--- src/rtl/quadtest_cpu_oci_trace_capture.sv ---
// Trace capture FIFO for the OCI debug path.
// Captures {dct_count, dct_buffer} words while enabled, presents them
// first-word-fall-through to a consumer, and drains to a sticky "ended"
// state when a test-ending request arrives.
//
// Ports:
//   clk, reset_n      clock, asynchronous active-low reset
//   dct_buffer        trace data word (ENTRY_W)
//   dct_count         valid-item count qualifying dct_buffer (COUNT_W)
//   dct_valid         dct_buffer/dct_count valid this cycle
//   capture_en        level enable for capture
//   test_ending       request to stop capture and drain
//   rd_ready          consumer accepts rd_data
//   rd_data           head entry {count, buffer}
//   rd_valid          FIFO not empty
//   fill_level        occupancy, 0..DEPTH
//   overflow_cnt      dropped/overwritten entries, saturating
//   test_has_ended    drain complete, sticky until reset
module quadtest_cpu_oci_trace_capture #(
  parameter int unsigned ENTRY_W   = 30,
  parameter int unsigned COUNT_W   = 4,
  parameter int unsigned DEPTH     = 16,
  parameter int unsigned WRAP_MODE = 0
) (
  input  logic                       clk,
  input  logic                       reset_n,
  input  logic [ENTRY_W-1:0]         dct_buffer,
  input  logic [COUNT_W-1:0]         dct_count,
  input  logic                       dct_valid,
  input  logic                       capture_en,
  input  logic                       test_ending,
  input  logic                       rd_ready,
  output logic [COUNT_W+ENTRY_W-1:0] rd_data,
  output logic                       rd_valid,
  output logic [$clog2(DEPTH):0]     fill_level,
  output logic [15:0]                overflow_cnt,
  output logic                       test_has_ended
);

  localparam int unsigned AW     = $clog2(DEPTH);
  localparam int unsigned FILL_W = AW + 1;
  localparam int unsigned DATA_W = COUNT_W + ENTRY_W;
  localparam logic [FILL_W-1:0] FULL_LEVEL = FILL_W'(DEPTH);

  // One-hot so the ended flag is a single flop bit.
  typedef enum logic [3:0] {
    ST_IDLE    = 4'b0001,
    ST_CAPTURE = 4'b0010,
    ST_DRAIN   = 4'b0100,
    ST_ENDED   = 4'b1000
  } state_e;

  state_e state_q, state_d;

  logic              capture_active;
  logic [AW-1:0]     rd_ptr_q, wr_ptr_q;
  logic [FILL_W-1:0] fill_q, fill_d;
  logic [15:0]       ovf_q;
  logic [DATA_W-1:0] mem [DEPTH];

  logic full, push_req, pop, do_write, adv_rd, ovf_evt;

  // FIFO control: push/pop decisions and next occupancy.
  always_comb begin
    full     = (fill_q == FULL_LEVEL);
    push_req = capture_active & dct_valid & (dct_count != '0);
    pop      = (fill_q != '0) & rd_ready;
    do_write = 1'b0;
    adv_rd   = pop;
    ovf_evt  = 1'b0;
    fill_d   = fill_q;
    if (push_req && !pop && full) begin
      ovf_evt = 1'b1;
      // Overwrite: tail and head coincide when full, so writing and
      // advancing the head together discards the oldest entry.
      if (WRAP_MODE != 0) begin
        do_write = 1'b1;
        adv_rd   = 1'b1;
      end
    end else if (push_req) begin
      do_write = 1'b1;
      if (!pop) begin
        fill_d = fill_q + FILL_W'(1);
      end
    end else if (pop) begin
      fill_d = fill_q - FILL_W'(1);
    end
  end

  // State register.
  always_ff @(posedge clk or negedge reset_n) begin
    if (!reset_n) begin
      state_q <= ST_IDLE;
    end else begin
      state_q <= state_d;
    end
  end

  // Next-state logic; DRAIN ends on the edge the FIFO goes (or is) empty.
  always_comb begin
    state_d = state_q;
    case (state_q)
      ST_IDLE: begin
        if (test_ending) begin
          state_d = ST_DRAIN;
        end else if (capture_en) begin
          state_d = ST_CAPTURE;
        end
      end
      ST_CAPTURE: begin
        if (test_ending) begin
          state_d = ST_DRAIN;
        end else if (!capture_en) begin
          state_d = ST_IDLE;
        end
      end
      ST_DRAIN: begin
        if (fill_d == '0) begin
          state_d = ST_ENDED;
        end
      end
      ST_ENDED: begin
        state_d = ST_ENDED;
      end
      default: begin
        state_d = ST_IDLE;
      end
    endcase
  end

  // State decode.
  always_comb begin
    capture_active = 1'b0;
    test_has_ended = 1'b0;
    if (state_q == ST_CAPTURE) begin
      capture_active = 1'b1;
    end
    if (state_q == ST_ENDED) begin
      test_has_ended = 1'b1;
    end
  end

  // Pointers, occupancy and saturating overflow counter.
  always_ff @(posedge clk or negedge reset_n) begin
    if (!reset_n) begin
      rd_ptr_q <= '0;
      wr_ptr_q <= '0;
      fill_q   <= '0;
      ovf_q    <= '0;
    end else begin
      if (do_write) begin
        wr_ptr_q <= wr_ptr_q + AW'(1);
      end
      if (adv_rd) begin
        rd_ptr_q <= rd_ptr_q + AW'(1);
      end
      fill_q <= fill_d;
      if (ovf_evt && (ovf_q != 16'hFFFF)) begin
        ovf_q <= ovf_q + 16'd1;
      end
    end
  end

  // Storage array; contents are meaningless while the FIFO is empty.
  always_ff @(posedge clk) begin
    if (do_write) begin
      mem[wr_ptr_q] <= {dct_count, dct_buffer};
    end
  end

  assign rd_data      = mem[rd_ptr_q];
  assign rd_valid     = (fill_q != '0);
  assign fill_level   = fill_q;
  assign overflow_cnt = ovf_q;

endmodule

--- config.mk ---
export PLATFORM = asap7
export DESIGN_NAME = quadtest_cpu_oci_trace_capture
export DESIGN_NICKNAME = d
export VERILOG_FILES = /design/src/rtl/quadtest_cpu_oci_trace_capture.sv
export SDC_FILE = /design/constraint.sdc
export NUM_CORES = 1
export LEC_CHECK = 0
export BUFFER_PORTS_ARGS = -buffer_cell BUFx2_ASAP7_75t_R
export CAP_MARGIN = 20
export CORE_MARGIN = 2
export CORE_UTILIZATION = 60
export CORNER = WC
export CTS_CLUSTER_SIZE = 30
export DETAILED_ROUTE_END_ITERATION = 6
export MAX_ROUTING_LAYER = M5
export PLACE_DENSITY = 0.88
export SYNTH_ARGS = -nofsm -noshare
export SYNTH_HDL_FRONTEND = slang
export SYNTH_SLANG_ARGS = --single-unit
--- constraint.sdc ---
# times in ps, capacitances in fF
create_clock -name clk -period 680 [get_ports clk]
set_input_delay 136 -clock clk [delete_from_list [all_inputs] [get_ports clk]]
set_output_delay 136 -clock clk [all_outputs]
set_load 0.5 [all_outputs]
==> results of run 1 <==
kinds of logic (layout without fill, tap and decap cells):
family,count (synthesis),after routing,share of synthesized area (%)
AOI/OAI and AO/OA,1035,1035,25.38
and+or+nand+nor,984,984,22.14
DFF,577,577,43.76
buffers and inverters,488,512,7.892
xor gates and xnor gates,20,20,0.8202
other,1,33,0.01118
metrics by stage:
stage / hold slack [ps] / instances / util [%] / total power [uW] / cell area, sq um
after global placement: 96.36 / 3302 / 62.16 / 1652 / 397.0
after detailed placement: 98.96 / 3302 / 62.16 / 1658 / 397.0
after CTS: 8.521 / 3382 / 65.39 / 2329 / 417.6
after floorplan: 92.68 / 3137 / - / 1485 / 392.5
after global routing: 10.28 / 3394 / 65.77 / 2429 / 420.1
final: 14.64 / 3394 / 65.77 / 2374 / 420.1
routing by layer:
metal | track usage (%) | vias up
M4 | 2.508 | 161
M2 | 26.04 | 14690
M7 | - | -
M6 | - | 0
M1 | - | 10240
M5 | 2.017 | 0
M3 | 24.13 | 1951
power breakdown:
group	switching [uW]	leakage, uW	internal, uW
Combinational	482	3.21	511
Clock	269	0.284	313
Sequential	5.78	1.90	787
area by class of cell:
class / count / area, sq um
fill: 2805 / 218.6
clock buffer: 46 / 12.64
multi-input combinational: 2039 / 189.4
tie: 33 / 1.443
timing repair buffer: 244 / 28.15
tap: 233 / 6.794
clock inverter: 9 / 0.7290
timing repair inverter: 2 / 0.2624
inverter: 211 / 9.477
sequential: 577 / 171.1
state kept, by name, indices dropped and copies added (netlist names):
name and count:
mem 544, overflow_cnt 16, fill_level 5, rd_ptr_q 4
state_q 4, wr_ptr_q 4
final timing paths:
check,start,end,slack [ps],cells after the start
worst max-delay path,rd_ptr_q[0],rd_data[11],-71,8
worst min-delay path,capture_en,state_q[1],15,2
worst max register to register,state_q[2],mem[2][19],75,8
worst min register to register,overflow_cnt[15],overflow_cnt[14],97,1
max in group asynchronous,reset_n,state_q[0],531,1
min in group asynchronous,reset_n,fill_level[2],34,1
Yosys cell counts (2+ instances only):
master | instances | area (sq um)
AND2x2 | 114 | 9.973
AND3x1 | 52 | 4.549
AND4x1 | 7 | 0.7144
AND5x1 | 2 | 0.2333
AO21x1 | 706 | 61.76
AO32x1 | 4 | 0.4666
AOI21x1 | 27 | 3.149
BUFx2 | 220 | 16.04
BUFx3 | 44 | 3.849
BUFx4f | 5 | 0.5832
BUFx6f | 8 | 1.166
DFFASRHQNx1 | 33 | 12.51
DFFHQNx1 | 544 | 158.6
INVx1 | 211 | 9.229
NAND2x1 | 176 | 15.40
NOR2x1 | 551 | 48.20
OA211x2 | 169 | 19.71
OA21x2 | 74 | 7.552
OAI21x1 | 52 | 6.065
OR2x2 | 17 | 1.487
OR3x1 | 53 | 4.636
OR4x1 | 7 | 0.7144
OR5x1 | 2 | 0.2333
XNOR2x2 | 18 | 2.887
XOR2x2 | 2 | 0.3208
worst max-delay path, cell delays in order, from the launching register on:
cell and delay (ps):
DFFASRHQNx1 99, BUFx10 53, BUFx16f 40, BUFx4f 54
OA211x2 51, OR3x1 47, AND3x1 28, AO21x1 39
BUFx3 32
timing repair:
item                                   4_1_cts  5_1_grt
cloned                                      13        9
endpoints found under the hold margin        0        0
resized for setup                          108       34
pin swaps                                    4        8
setup buffers                               12        5
setup endpoints to repair                   34       34
==> key figures, run 1 <==
Run status
  – Outcome: finished with violations
  – Failing checks: negative setup slack

Cells and area
  – Most common cell after layout, fill and taps aside: AO21x1
  – N_diodes: 0
  – Most used cells in the layout excluding fill and tap cells: AO21x1, NOR2x1, DFFHQNx1
  – Ratio of cells with drive above 1 in the final layout: between 20% and 30%
  – Layout area overhead: 7.408%
  – Layout Nets: 3178

Routing
  – WL/cell: around 2.5 um
  – Post-Route WL: 8.568 mm
  – Via count: 27040
  – M3 WL: 4.309 mm
  – Top Layer Used: M5
  – Initial drt markers: 741
  – Vias per cell: approximately 8
  – DRT Pass-1 Iters: 5
  – Detail Route Antenna Nets: 0
  – WL M4: 1.231 mm
  – DR DRC count: 0
  – WL M2: 2.780 mm

CTS
  – CTS tree: built
  – CTS H-tree depth: 1
  – Num CTS Buffers: 30
  – Max Buffers Root-to-Sink: 3
  – Root Buffer: BUFx8
  – Clk pin slew, worst setup/hold paths: between 20 and 30 ps
  – Worst-skew pair later-pin latency: about 150 ps
  – CTS Hold Bufs: 0
  – # clock sinks: 577

Logic synthesis
  – Count of cell types in the netlist: 32
  – Mapped Area: slightly below 400 sq um
  – Asr flop ratio synth: 5.719%
  – Flops & latches, synth: roughly 580
  – Post-synth top flop: DFFHQNx1
  – Yosys warns: 1
  – Seq/Total Area, Yosys: 43.76%
  – Post-Syn Instances: 3105
  – Mapped Avg Cell Area: 0.1260 sq um

Worst setup path
  – CP Class: reg2out
  – Worst setup SP type: flop
  – Endpoint class of the critical path: primary output
  – Critical Path RT: 544 ps
  – Maximum fanout along the worst path: 35
  – Arr. time, crit path: 615 ps

Timing
  – Final hold vios: 0
  – Final worst-path cycle share: 110.5%
  – Fmax achieved: 1331 MHz
  – Worst setup margin: -71.25 ps
  – RSZ-0062 raised after global routing: true
  – Max_slew headroom: 12.60%
  – Min cycle time layout: between 700 and 800 ps
  – # setup viols final: 34
  – Setup_tns: -1804 ps
  – Slew of the pin with the lowest slew margin: around 280 ps
  – Clock skew: 18.27 ps
  – Slew Viols, Final: 0

Power
  – Pwr dens: 5651 nW/um^2
  – Peak VDD IR: 3.486 mV
  – Leak: between 5 and 6 uW

Global route
  – Remaining Overflow, GRT: 0
  – First-pass GRT wire length: 13.00 mm
  – GRT Resource Usage Total: 14.73%
  – Number of global-route vias before repair: 24720
  – Largest net degree at the start of global routing: 56

Min path
  – Worst hold path type: in2reg

Floorplan
  – Top Ports: 97
  – Starting Density: around three fifths
  – Core area: between 600 and 700 sq um
  – Die span in y: 29.53 um
  – Number of core rows: 93
  – DIE AREA: approximately 870 sq um
  – Die span in x: around 30 um

Run
  – Max-Cap Viols: 0

Place
  – Port Buf Inserts: 96
  – GPL Wtd Cong: around 0.63
  – Pre-CTS setup slack: 48.60 ps
  – DP Wirelength: 5.295 mm
Power figures use the tool's default switching activity.
==> inputs of run 2 (changes only) <==
Settings changed: BUFFER_PORTS_ARGS -buffer_cell BUFx2_ASAP7_75t_R to -buffer_cell BUFx4_ASAP7_75t_R.
==> run 2 against run 1 <==
  * The flow still finishes with violations (negative setup slack)
  * Power is 2.7% higher
  * Combinational power is 5% higher
  * Clock skew is 3.0 ps higher
  * Clock power is 2% higher
  * Global-route usage is 0.097 points lower
  * Largest power group unchanged
  * Final cell count is 0.15% lower
==> key figures, run 2 (synthesized netlist as in run 1, its figures left out) <==
CTS
  – Clk pin slew, worst setup/hold paths: 33 ps (+8 ps)
  – Worst-skew pair later-pin latency: 152 ps (+3 ps)
  – Root Buffer: BUFx8
  – CTS tree: built
  – CTS H-tree depth: 1 (unchanged)
  – # clock sinks: 577 (unchanged)
  – CTS Hold Bufs: 0 (unchanged)
  – Num CTS Buffers: 31 (+3.3%)
  – Max Buffers Root-to-Sink: 3 (unchanged)

Worst setup path
  – Worst setup SP type: flop
  – Crit path cell chain: BUFx6f > BUFx3 > BUFx6f > BUFx12f > OA211x2 > OR3x1 > AND3x1 > AO21x1 > BUFx4f
  – Critical Path RT: 544 ps (about the same)
  – Most frequent CP cell: BUFx6f
  – Worst-case reg-to-reg path depth: 8 (unchanged)
  – Internal reg-to-reg setup slack: 32 ps (-43 ps)
  – Arr. time, crit path: 635 ps (+20 ps)
  – Endpoint class of the critical path: primary output
  – CP Class: reg2out
  – Largest stage delay on the critical path: 123 ps (+24 ps)
  – Slowest-stage cell, CP: DFFASRHQNx1
  – Maximum fanout along the worst path: 10 (-71%)

Routing
  – Initial drt markers: 816 (+10%)
  – DRT Pass-1 Iters: 4 (-1)
  – Post-Route WL: 8.707 mm (+1.6%)
  – Via count: 27030 (-0.059%)
  – Detail Route Antenna Nets: 0 (unchanged)
  – DR DRC count: 0 (unchanged)
  – Vias per cell: 7.974 (about the same)
  – WL/cell: 2.569 um (+1.8%)

Floorplan
  – Core area: 638.6 sq um (unchanged)
  – Die span in y: 29.53 um (unchanged)
  – Number of core rows: 93 (unchanged)
  – DIE AREA: 872.0 sq um (unchanged)
  – Die span in x: 29.53 um (unchanged)
  – Starting Density: 61.24% (unchanged)
  – Top Ports: 97 (unchanged)

Cells and area
  – Max reg flops: 544 (unchanged)
  – Ratio of cells with drive above 1 in the final layout: 22.21% (-0.028 points)
  – Top reg by flops: mem
  – Most common cell after layout, fill and taps aside: AO21x1
  – Final core occ: 66.40% (+0.63 points)
  – Non-Filler Instances: 3389 (-0.15%)
  – N_diodes: 0 (unchanged)
  – Layout Nets: 3178 (unchanged)
  – Final Cell Area: 424.1 sq um (+0.96%)
  – Layout area overhead: 8.437%
  – Fillers: 2804 (-0.036%)
  – Most used cells in the layout excluding fill and tap cells: AO21x1, NOR2x1, DFFHQNx1

Timing
  – Slew Viols, Final: 0 (unchanged)
  – Slew of the pin with the lowest slew margin: 256.0 ps (-23.69 ps)
  – Clock skew: 21.30 ps (+3.035 ps)
  – Fmax achieved: 1297 MHz (-2.6%)
  – Min cycle time layout: 771.2 ps (+19.90 ps)
  – Worst setup margin: -91.15 ps (-19.90 ps)
  – Final worst-path cycle share: 113.4% (+2.9 points)
  – RSZ-0062 raised after global routing: true
  – Final hold vios: 0 (unchanged)
  – Max_slew headroom: 20.00% (+7.4 points)
  – # setup viols final: 34 (unchanged)
  – Setup_tns: -2562 ps (-757.3 ps)

Power
  – Peak VDD IR: 3.032 mV (-13%)
  – Pwr dens: 5749 nW/um^2 (+1.7%)
  – Combinational fraction of design power: 42.9% (+0.9 points)
  – Clock power frac: 24.5% (about the same)
  – Net Switching: 778.6 uW (+2.9%)
  – Sw frac: 31.94% (+0.063 points)
  – Sequential share of power: 32.7% (-0.8 points)
  – Leak: 5.481 uW (+1.6%)
  – Cell internal pwr: 1654 uW (+2.6%)

Place
  – DP Wirelength: 5.240 mm (-1.0%)
  – Placed cell count: 3282 (-0.61%)
  – DP Area: 397.6 sq um (+0.14%)
  – GPL Wtd Cong: 0.6098 (-3.4%)
  – Port Buf Inserts: 96 (unchanged)

Run status
  – Outcome: finished with violations
  – Failing checks: negative setup slack

Global route
  – GRT Resource Usage Total: 14.64% (-0.097 points)
  – GRT M4 Usage: 2.658% (+0.15 points)
  – First-pass GRT wire length: 12.93 mm (-0.57%)
  – Routing usage on M2: 25.31% (-0.74 points)
  – Busiest grt layer: M2
  – Number of global-route vias before repair: 24520 (-0.78%)
  – Largest net degree at the start of global routing: 79 (+41%)
  – Remaining Overflow, GRT: 0 (unchanged)
  – GR Layer Usage M3: 24.69% (+0.56 points)

Run
  – Max-Cap Viols: 0 (unchanged)

Min path
  – Worst hold path type: in2async
## run 2: worst max-delay path: cells and delay by family (launching register included)
kind            cells  cell delay [ps]
buf+inv             5              181
simple gates        2               73
flops               1              123
compound gates      2               99
## run 2: cell type report
| cell class | count | area (sq um) | area share, % |
|---|---|---|---|
| clock buffers | 45 | 12.98 | 3.060 |
| clock inverters | 6 | 1.035 | 0.2441 |
| inverters | 211 | 9.535 | 2.249 |
| multi-input cells | 2039 | 190.1 | 44.83 |
| flip-flops and latches | 577 | 171.1 | 40.36 |
| well taps | 233 | 6.794 | 1.602 |
| tie cells | 33 | 1.443 | 0.3404 |
| repair buffers | 244 | 30.87 | 7.278 |
| repair inverters | 1 | 0.1895 | 0.04470 |
## run 2: path summary, 6_finish.rpt
path	from	end
max	rd_ptr_q[0]	rd_data[22]
min	reset_n	state_q[3]
max reg2reg	state_q[2]	mem[9][19]
min reg2reg	overflow_cnt[15]	overflow_cnt[14]
max in group asynchronous	reset_n	state_q[0]
min in group clk	capture_en	state_q[1]
## run 2: through the flow
| step | hold slack (ps) | setup WS [ps] | power (uW) |
|---|---|---|---|
| floorplan | 92.68 | 129.2 | 1485 |
| global placement | 96.10 | 34.68 | 1670 |
| detailed placement | 101.1 | 18.36 | 1676 |
| CTS | 0.5767 | -91.57 | 2336 |
| global route | -0.2485 | -103.8 | 2489 |
| finish | 4.015 | -91.15 | 2438 |
## run 2: power groups by stage
stage / combinational [uW] / sequential, uW / clock, uW
2_1_floorplan: 665 / 820 / 0
3_3_place_gp: 848 / 822 / 0
3_5_place_dp: 854 / 822 / 0
4_1_cts: 945 / 797 / 595
5_1_grt: 1080 / 796 / 617
6_report: 1050 / 797 / 596
## run 2: metal layers
layer  up-vias  routed length, um  share of wire [%]
M1       10240                  -                  -
M2       14590               2842                 33
M3        2030               4448                 51
M4         171               1210                 14
M5           0                205                2.4
M6           0                  0                  0
M7           -                  0                  0
## run 2: repair_timing
action / in CTS / in global routing
endpoints found under the hold margin: 0 / 0
resized for setup: 93 / 95
cloned: 11 / 15
setup endpoints to repair: 34 / 34
setup buffers: 14 / 19
pin swaps: 5 / 30
==> inputs of run 3 (changes only) <==
Settings changed: RECOVER_POWER set to 50.
==> run 3 against run 2 <==
  * The run still ends with negative setup slack unresolved
  * Die area did not move
  * First-iteration DRC count unchanged
  * Critical path depth did not move
==> key figures, run 3 (synthesized netlist as in run 1, its figures left out) <==
Global route
  – Number of global-route vias before repair: 24520 (unchanged)
  – Largest net degree at the start of global routing: 79 (unchanged)
  – Remaining Overflow, GRT: 0 (unchanged)
  – First-pass GRT wire length: 12.93 mm (unchanged)
  – GRT Resource Usage Total: 14.64% (unchanged)

Min path
  – Worst hold path type: in2reg

Power
  – Net Switching: 779.0 uW (about the same)
  – Peak VDD IR: 3.033 mV (about the same)
  – Sequential share of power: 32.7% (about the same)
  – Combinational fraction of design power: 42.9% (about the same)
  – Pwr dens: 5750 nW/um^2 (about the same)
  – Leak: 5.480 uW (about the same)
  – Sw frac: 31.95% (about the same)
  – Pwr Total: 2438 uW (about the same)
  – Cell internal pwr: 1654 uW (about the same)
  – Clock power frac: 24.5% (about the same)

Worst setup path
  – Slowest-stage cell, CP: DFFASRHQNx1
  – Crit path buf inv count: 5 (unchanged)
  – Worst path depth: 9 (unchanged)
  – Reg-to-Reg End: mem[9][19]
  – CP Class: reg2out
  – Largest stage delay on the critical path: 123 ps (about the same)
  – Worst-case reg-to-reg path depth: 8 (unchanged)
  – Most frequent CP cell: BUFx6f
  – Worst setup SP type: flop
  – Crit path cell chain: BUFx6f > BUFx3 > BUFx6f > BUFx12f > OA211x2 > OR3x1 > AND3x1 > AO21x1 > BUFx4f
  – Internal reg-to-reg setup slack: 32 ps (about the same)
  – Maximum fanout along the worst path: 10 (unchanged)
  – Critical Path RT: 544 ps (about the same)
  – CP top delay family: buffers and inverters
  – CP endpoint: rd_data[22]
  – Arr. time, crit path: 635 ps (about the same)
  – Endpoint class of the critical path: primary output
  – Worst flop-to-flop path startpoint: state_q[2]
  – Worst Setup SP: rd_ptr_q[0]

Place
  – GPL Wtd Cong: 0.6098 (unchanged)
  – DP Area: 397.6 sq um (unchanged)
  – Port Buf Inserts: 96 (unchanged)
  – DP Wirelength: 5.240 mm (unchanged)

CTS
  – Num CTS Buffers: 31 (unchanged)
  – Max Buffers Root-to-Sink: 3 (unchanged)
  – CTS tree: built
  – Clk pin slew, worst setup/hold paths: 33 ps (about the same)
  – CTS Hold Bufs: 0 (unchanged)
  – # clock sinks: 577 (unchanged)
  – Worst-skew pair later-pin latency: 152 ps (about the same)
  – CTS H-tree depth: 1 (unchanged)
  – Root Buffer: BUFx8

Routing
  – Detail Route Antenna Nets: 0 (unchanged)
  – Initial drt markers: 816 (unchanged)
  – Post-Route WL: 8.708 mm (about the same)
  – Vias per cell: 7.972 (about the same)
  – WL/cell: 2.569 um (about the same)
  – DR DRC count: 0 (unchanged)
  – DRT Pass-1 Iters: 4 (unchanged)
  – Via count: 27020 (-0.026%)

Timing
  – RSZ-0062 raised after global routing: true
  – # setup viols final: 34 (unchanged)
  – Slew Viols, Final: 0 (unchanged)
  – Final worst-path cycle share: 113.4% (about the same)
  – Slew of the pin with the lowest slew margin: 255.8 ps (-0.2083 ps)
  – Clock skew: 21.29 ps (-0.007400 ps)
  – Min cycle time layout: 771.1 ps (-0.0008000 ps)
  – Worst setup margin: -91.15 ps (+0.0008000 ps)
  – Final hold vios: 0 (unchanged)
  – Fmax achieved: 1297 MHz (about the same)
  – Max_slew headroom: 20.07% (+0.065 points)

Cells and area
  – Multi-input combinational cell area: 190.1 sq um (unchanged)
  – Top reg by flops: mem
  – Max reg flops: 544 (unchanged)
  – N_diodes: 0 (unchanged)
  – FF/Latch Area: 171.1 sq um (unchanged)
  – Final Cell Area: 424.0 sq um (about the same)
  – Fillers: 2805 (+0.036%)
  – Layout Nets: 3178 (unchanged)
  – Most common cell after layout, fill and taps aside: AO21x1
  – Ratio of cells with drive above 1 in the final layout: 22.21% (unchanged)
  – Layout area overhead: 8.429% (about the same)
  – Most used cells in the layout excluding fill and tap cells: AO21x1, NOR2x1, DFFHQNx1

Floorplan
  – Number of core rows: 93 (unchanged)
  – Die span in x: 29.53 um (unchanged)
  – Top Ports: 97 (unchanged)
  – Core area: 638.6 sq um (unchanged)
  – DIE AREA: 872.0 sq um (unchanged)
  – Die span in y: 29.53 um (unchanged)
  – Starting Density: 61.24% (unchanged)

Run status
  – Failing checks: negative setup slack
  – Outcome: finished with violations

Run
  – Max-Cap Viols: 0 (unchanged)
[run 3: changes by cell type in the layout (fill, tap and decap cells not counted)]
cell	change
BUFx2	+1
BUFx4	-1
[run 3: metal layers]
metal	track usage, %	vias to the layer above	wire [um]	part of all wire (%)
M5	1.484	0	208	2.4
M7	-	-	0	0
M4	2.658	169	1211	14
M1	-	10240	-	-
M3	24.69	2050	4446	51
M6	-	0	0	0
M2	25.31	14560	2842	33
[run 3: power groups by stage]
stage	clock (uW)	sequential, uW	combinational (uW)
after floorplan	0	820	665
after global placement	0	822	848
after detailed placement	0	822	854
after CTS	595	797	945
after global routing	617	796	1080
final	596	797	1050
[run 3: worst min path at each step]
stage	from	to	slack [ps]	cells past startpoint
finish	capture_en	state_q[1]	23	2
global route	capture_en	state_q[1]	16	2
CTS	reset_n	overflow_cnt[12]	0.6	1
detailed placement	overflow_cnt[15]	overflow_cnt[14]	101	1
global placement	overflow_cnt[15]	overflow_cnt[14]	96	1
floorplan	overflow_cnt[15]	overflow_cnt[14]	93	1
[run 3: timing repair]
item | CTS | global route
setup buffers | 14 | 19
resized for setup | 93 | 95
gates cloned | 11 | 15
pin swaps | 5 | 30
endpoints found under the setup margin | 34 | 34
[run 3: worst register-to-register path: stages (launching register included)]
cell         delay (ps)
DFFASRHQNx1         109
AND2x2               53
AND5x1               99
AND3x1               58
BUFx2                49
AND3x1               55
BUFx6f               66
NOR2x1               95
AO21x1               42
[run 3: cell type report]
cell class | instances | share of cell area (%)
inverters | 211 | 2.249
repair inverters | 1 | 0.04470
repair buffers | 244 | 7.272
well taps | 233 | 1.602
multi-input cells | 2039 | 44.83
tie cells | 33 | 0.3404
clock buffers | 45 | 3.060
clock inverters | 6 | 0.2441
flip-flops and latches | 577 | 40.36
[run 3: metrics by stage]
stage / instances / worst slack, ps / hold WS (ps) / utilization, % / setup TNS [ps]
finish: 3389 / -91.15 / 23.17 / 66.40 / -2563
global route: 3389 / -103.8 / 15.75 / 66.40 / -3071
CTS: 3358 / -91.57 / 0.5767 / 65.38 / -2398
detailed placement: 3282 / 18.36 / 101.1 / 62.25 / 0
global placement: 3282 / 34.68 / 96.10 / 62.25 / 0
floorplan: 3137 / 129.2 / 92.68 / - / 0
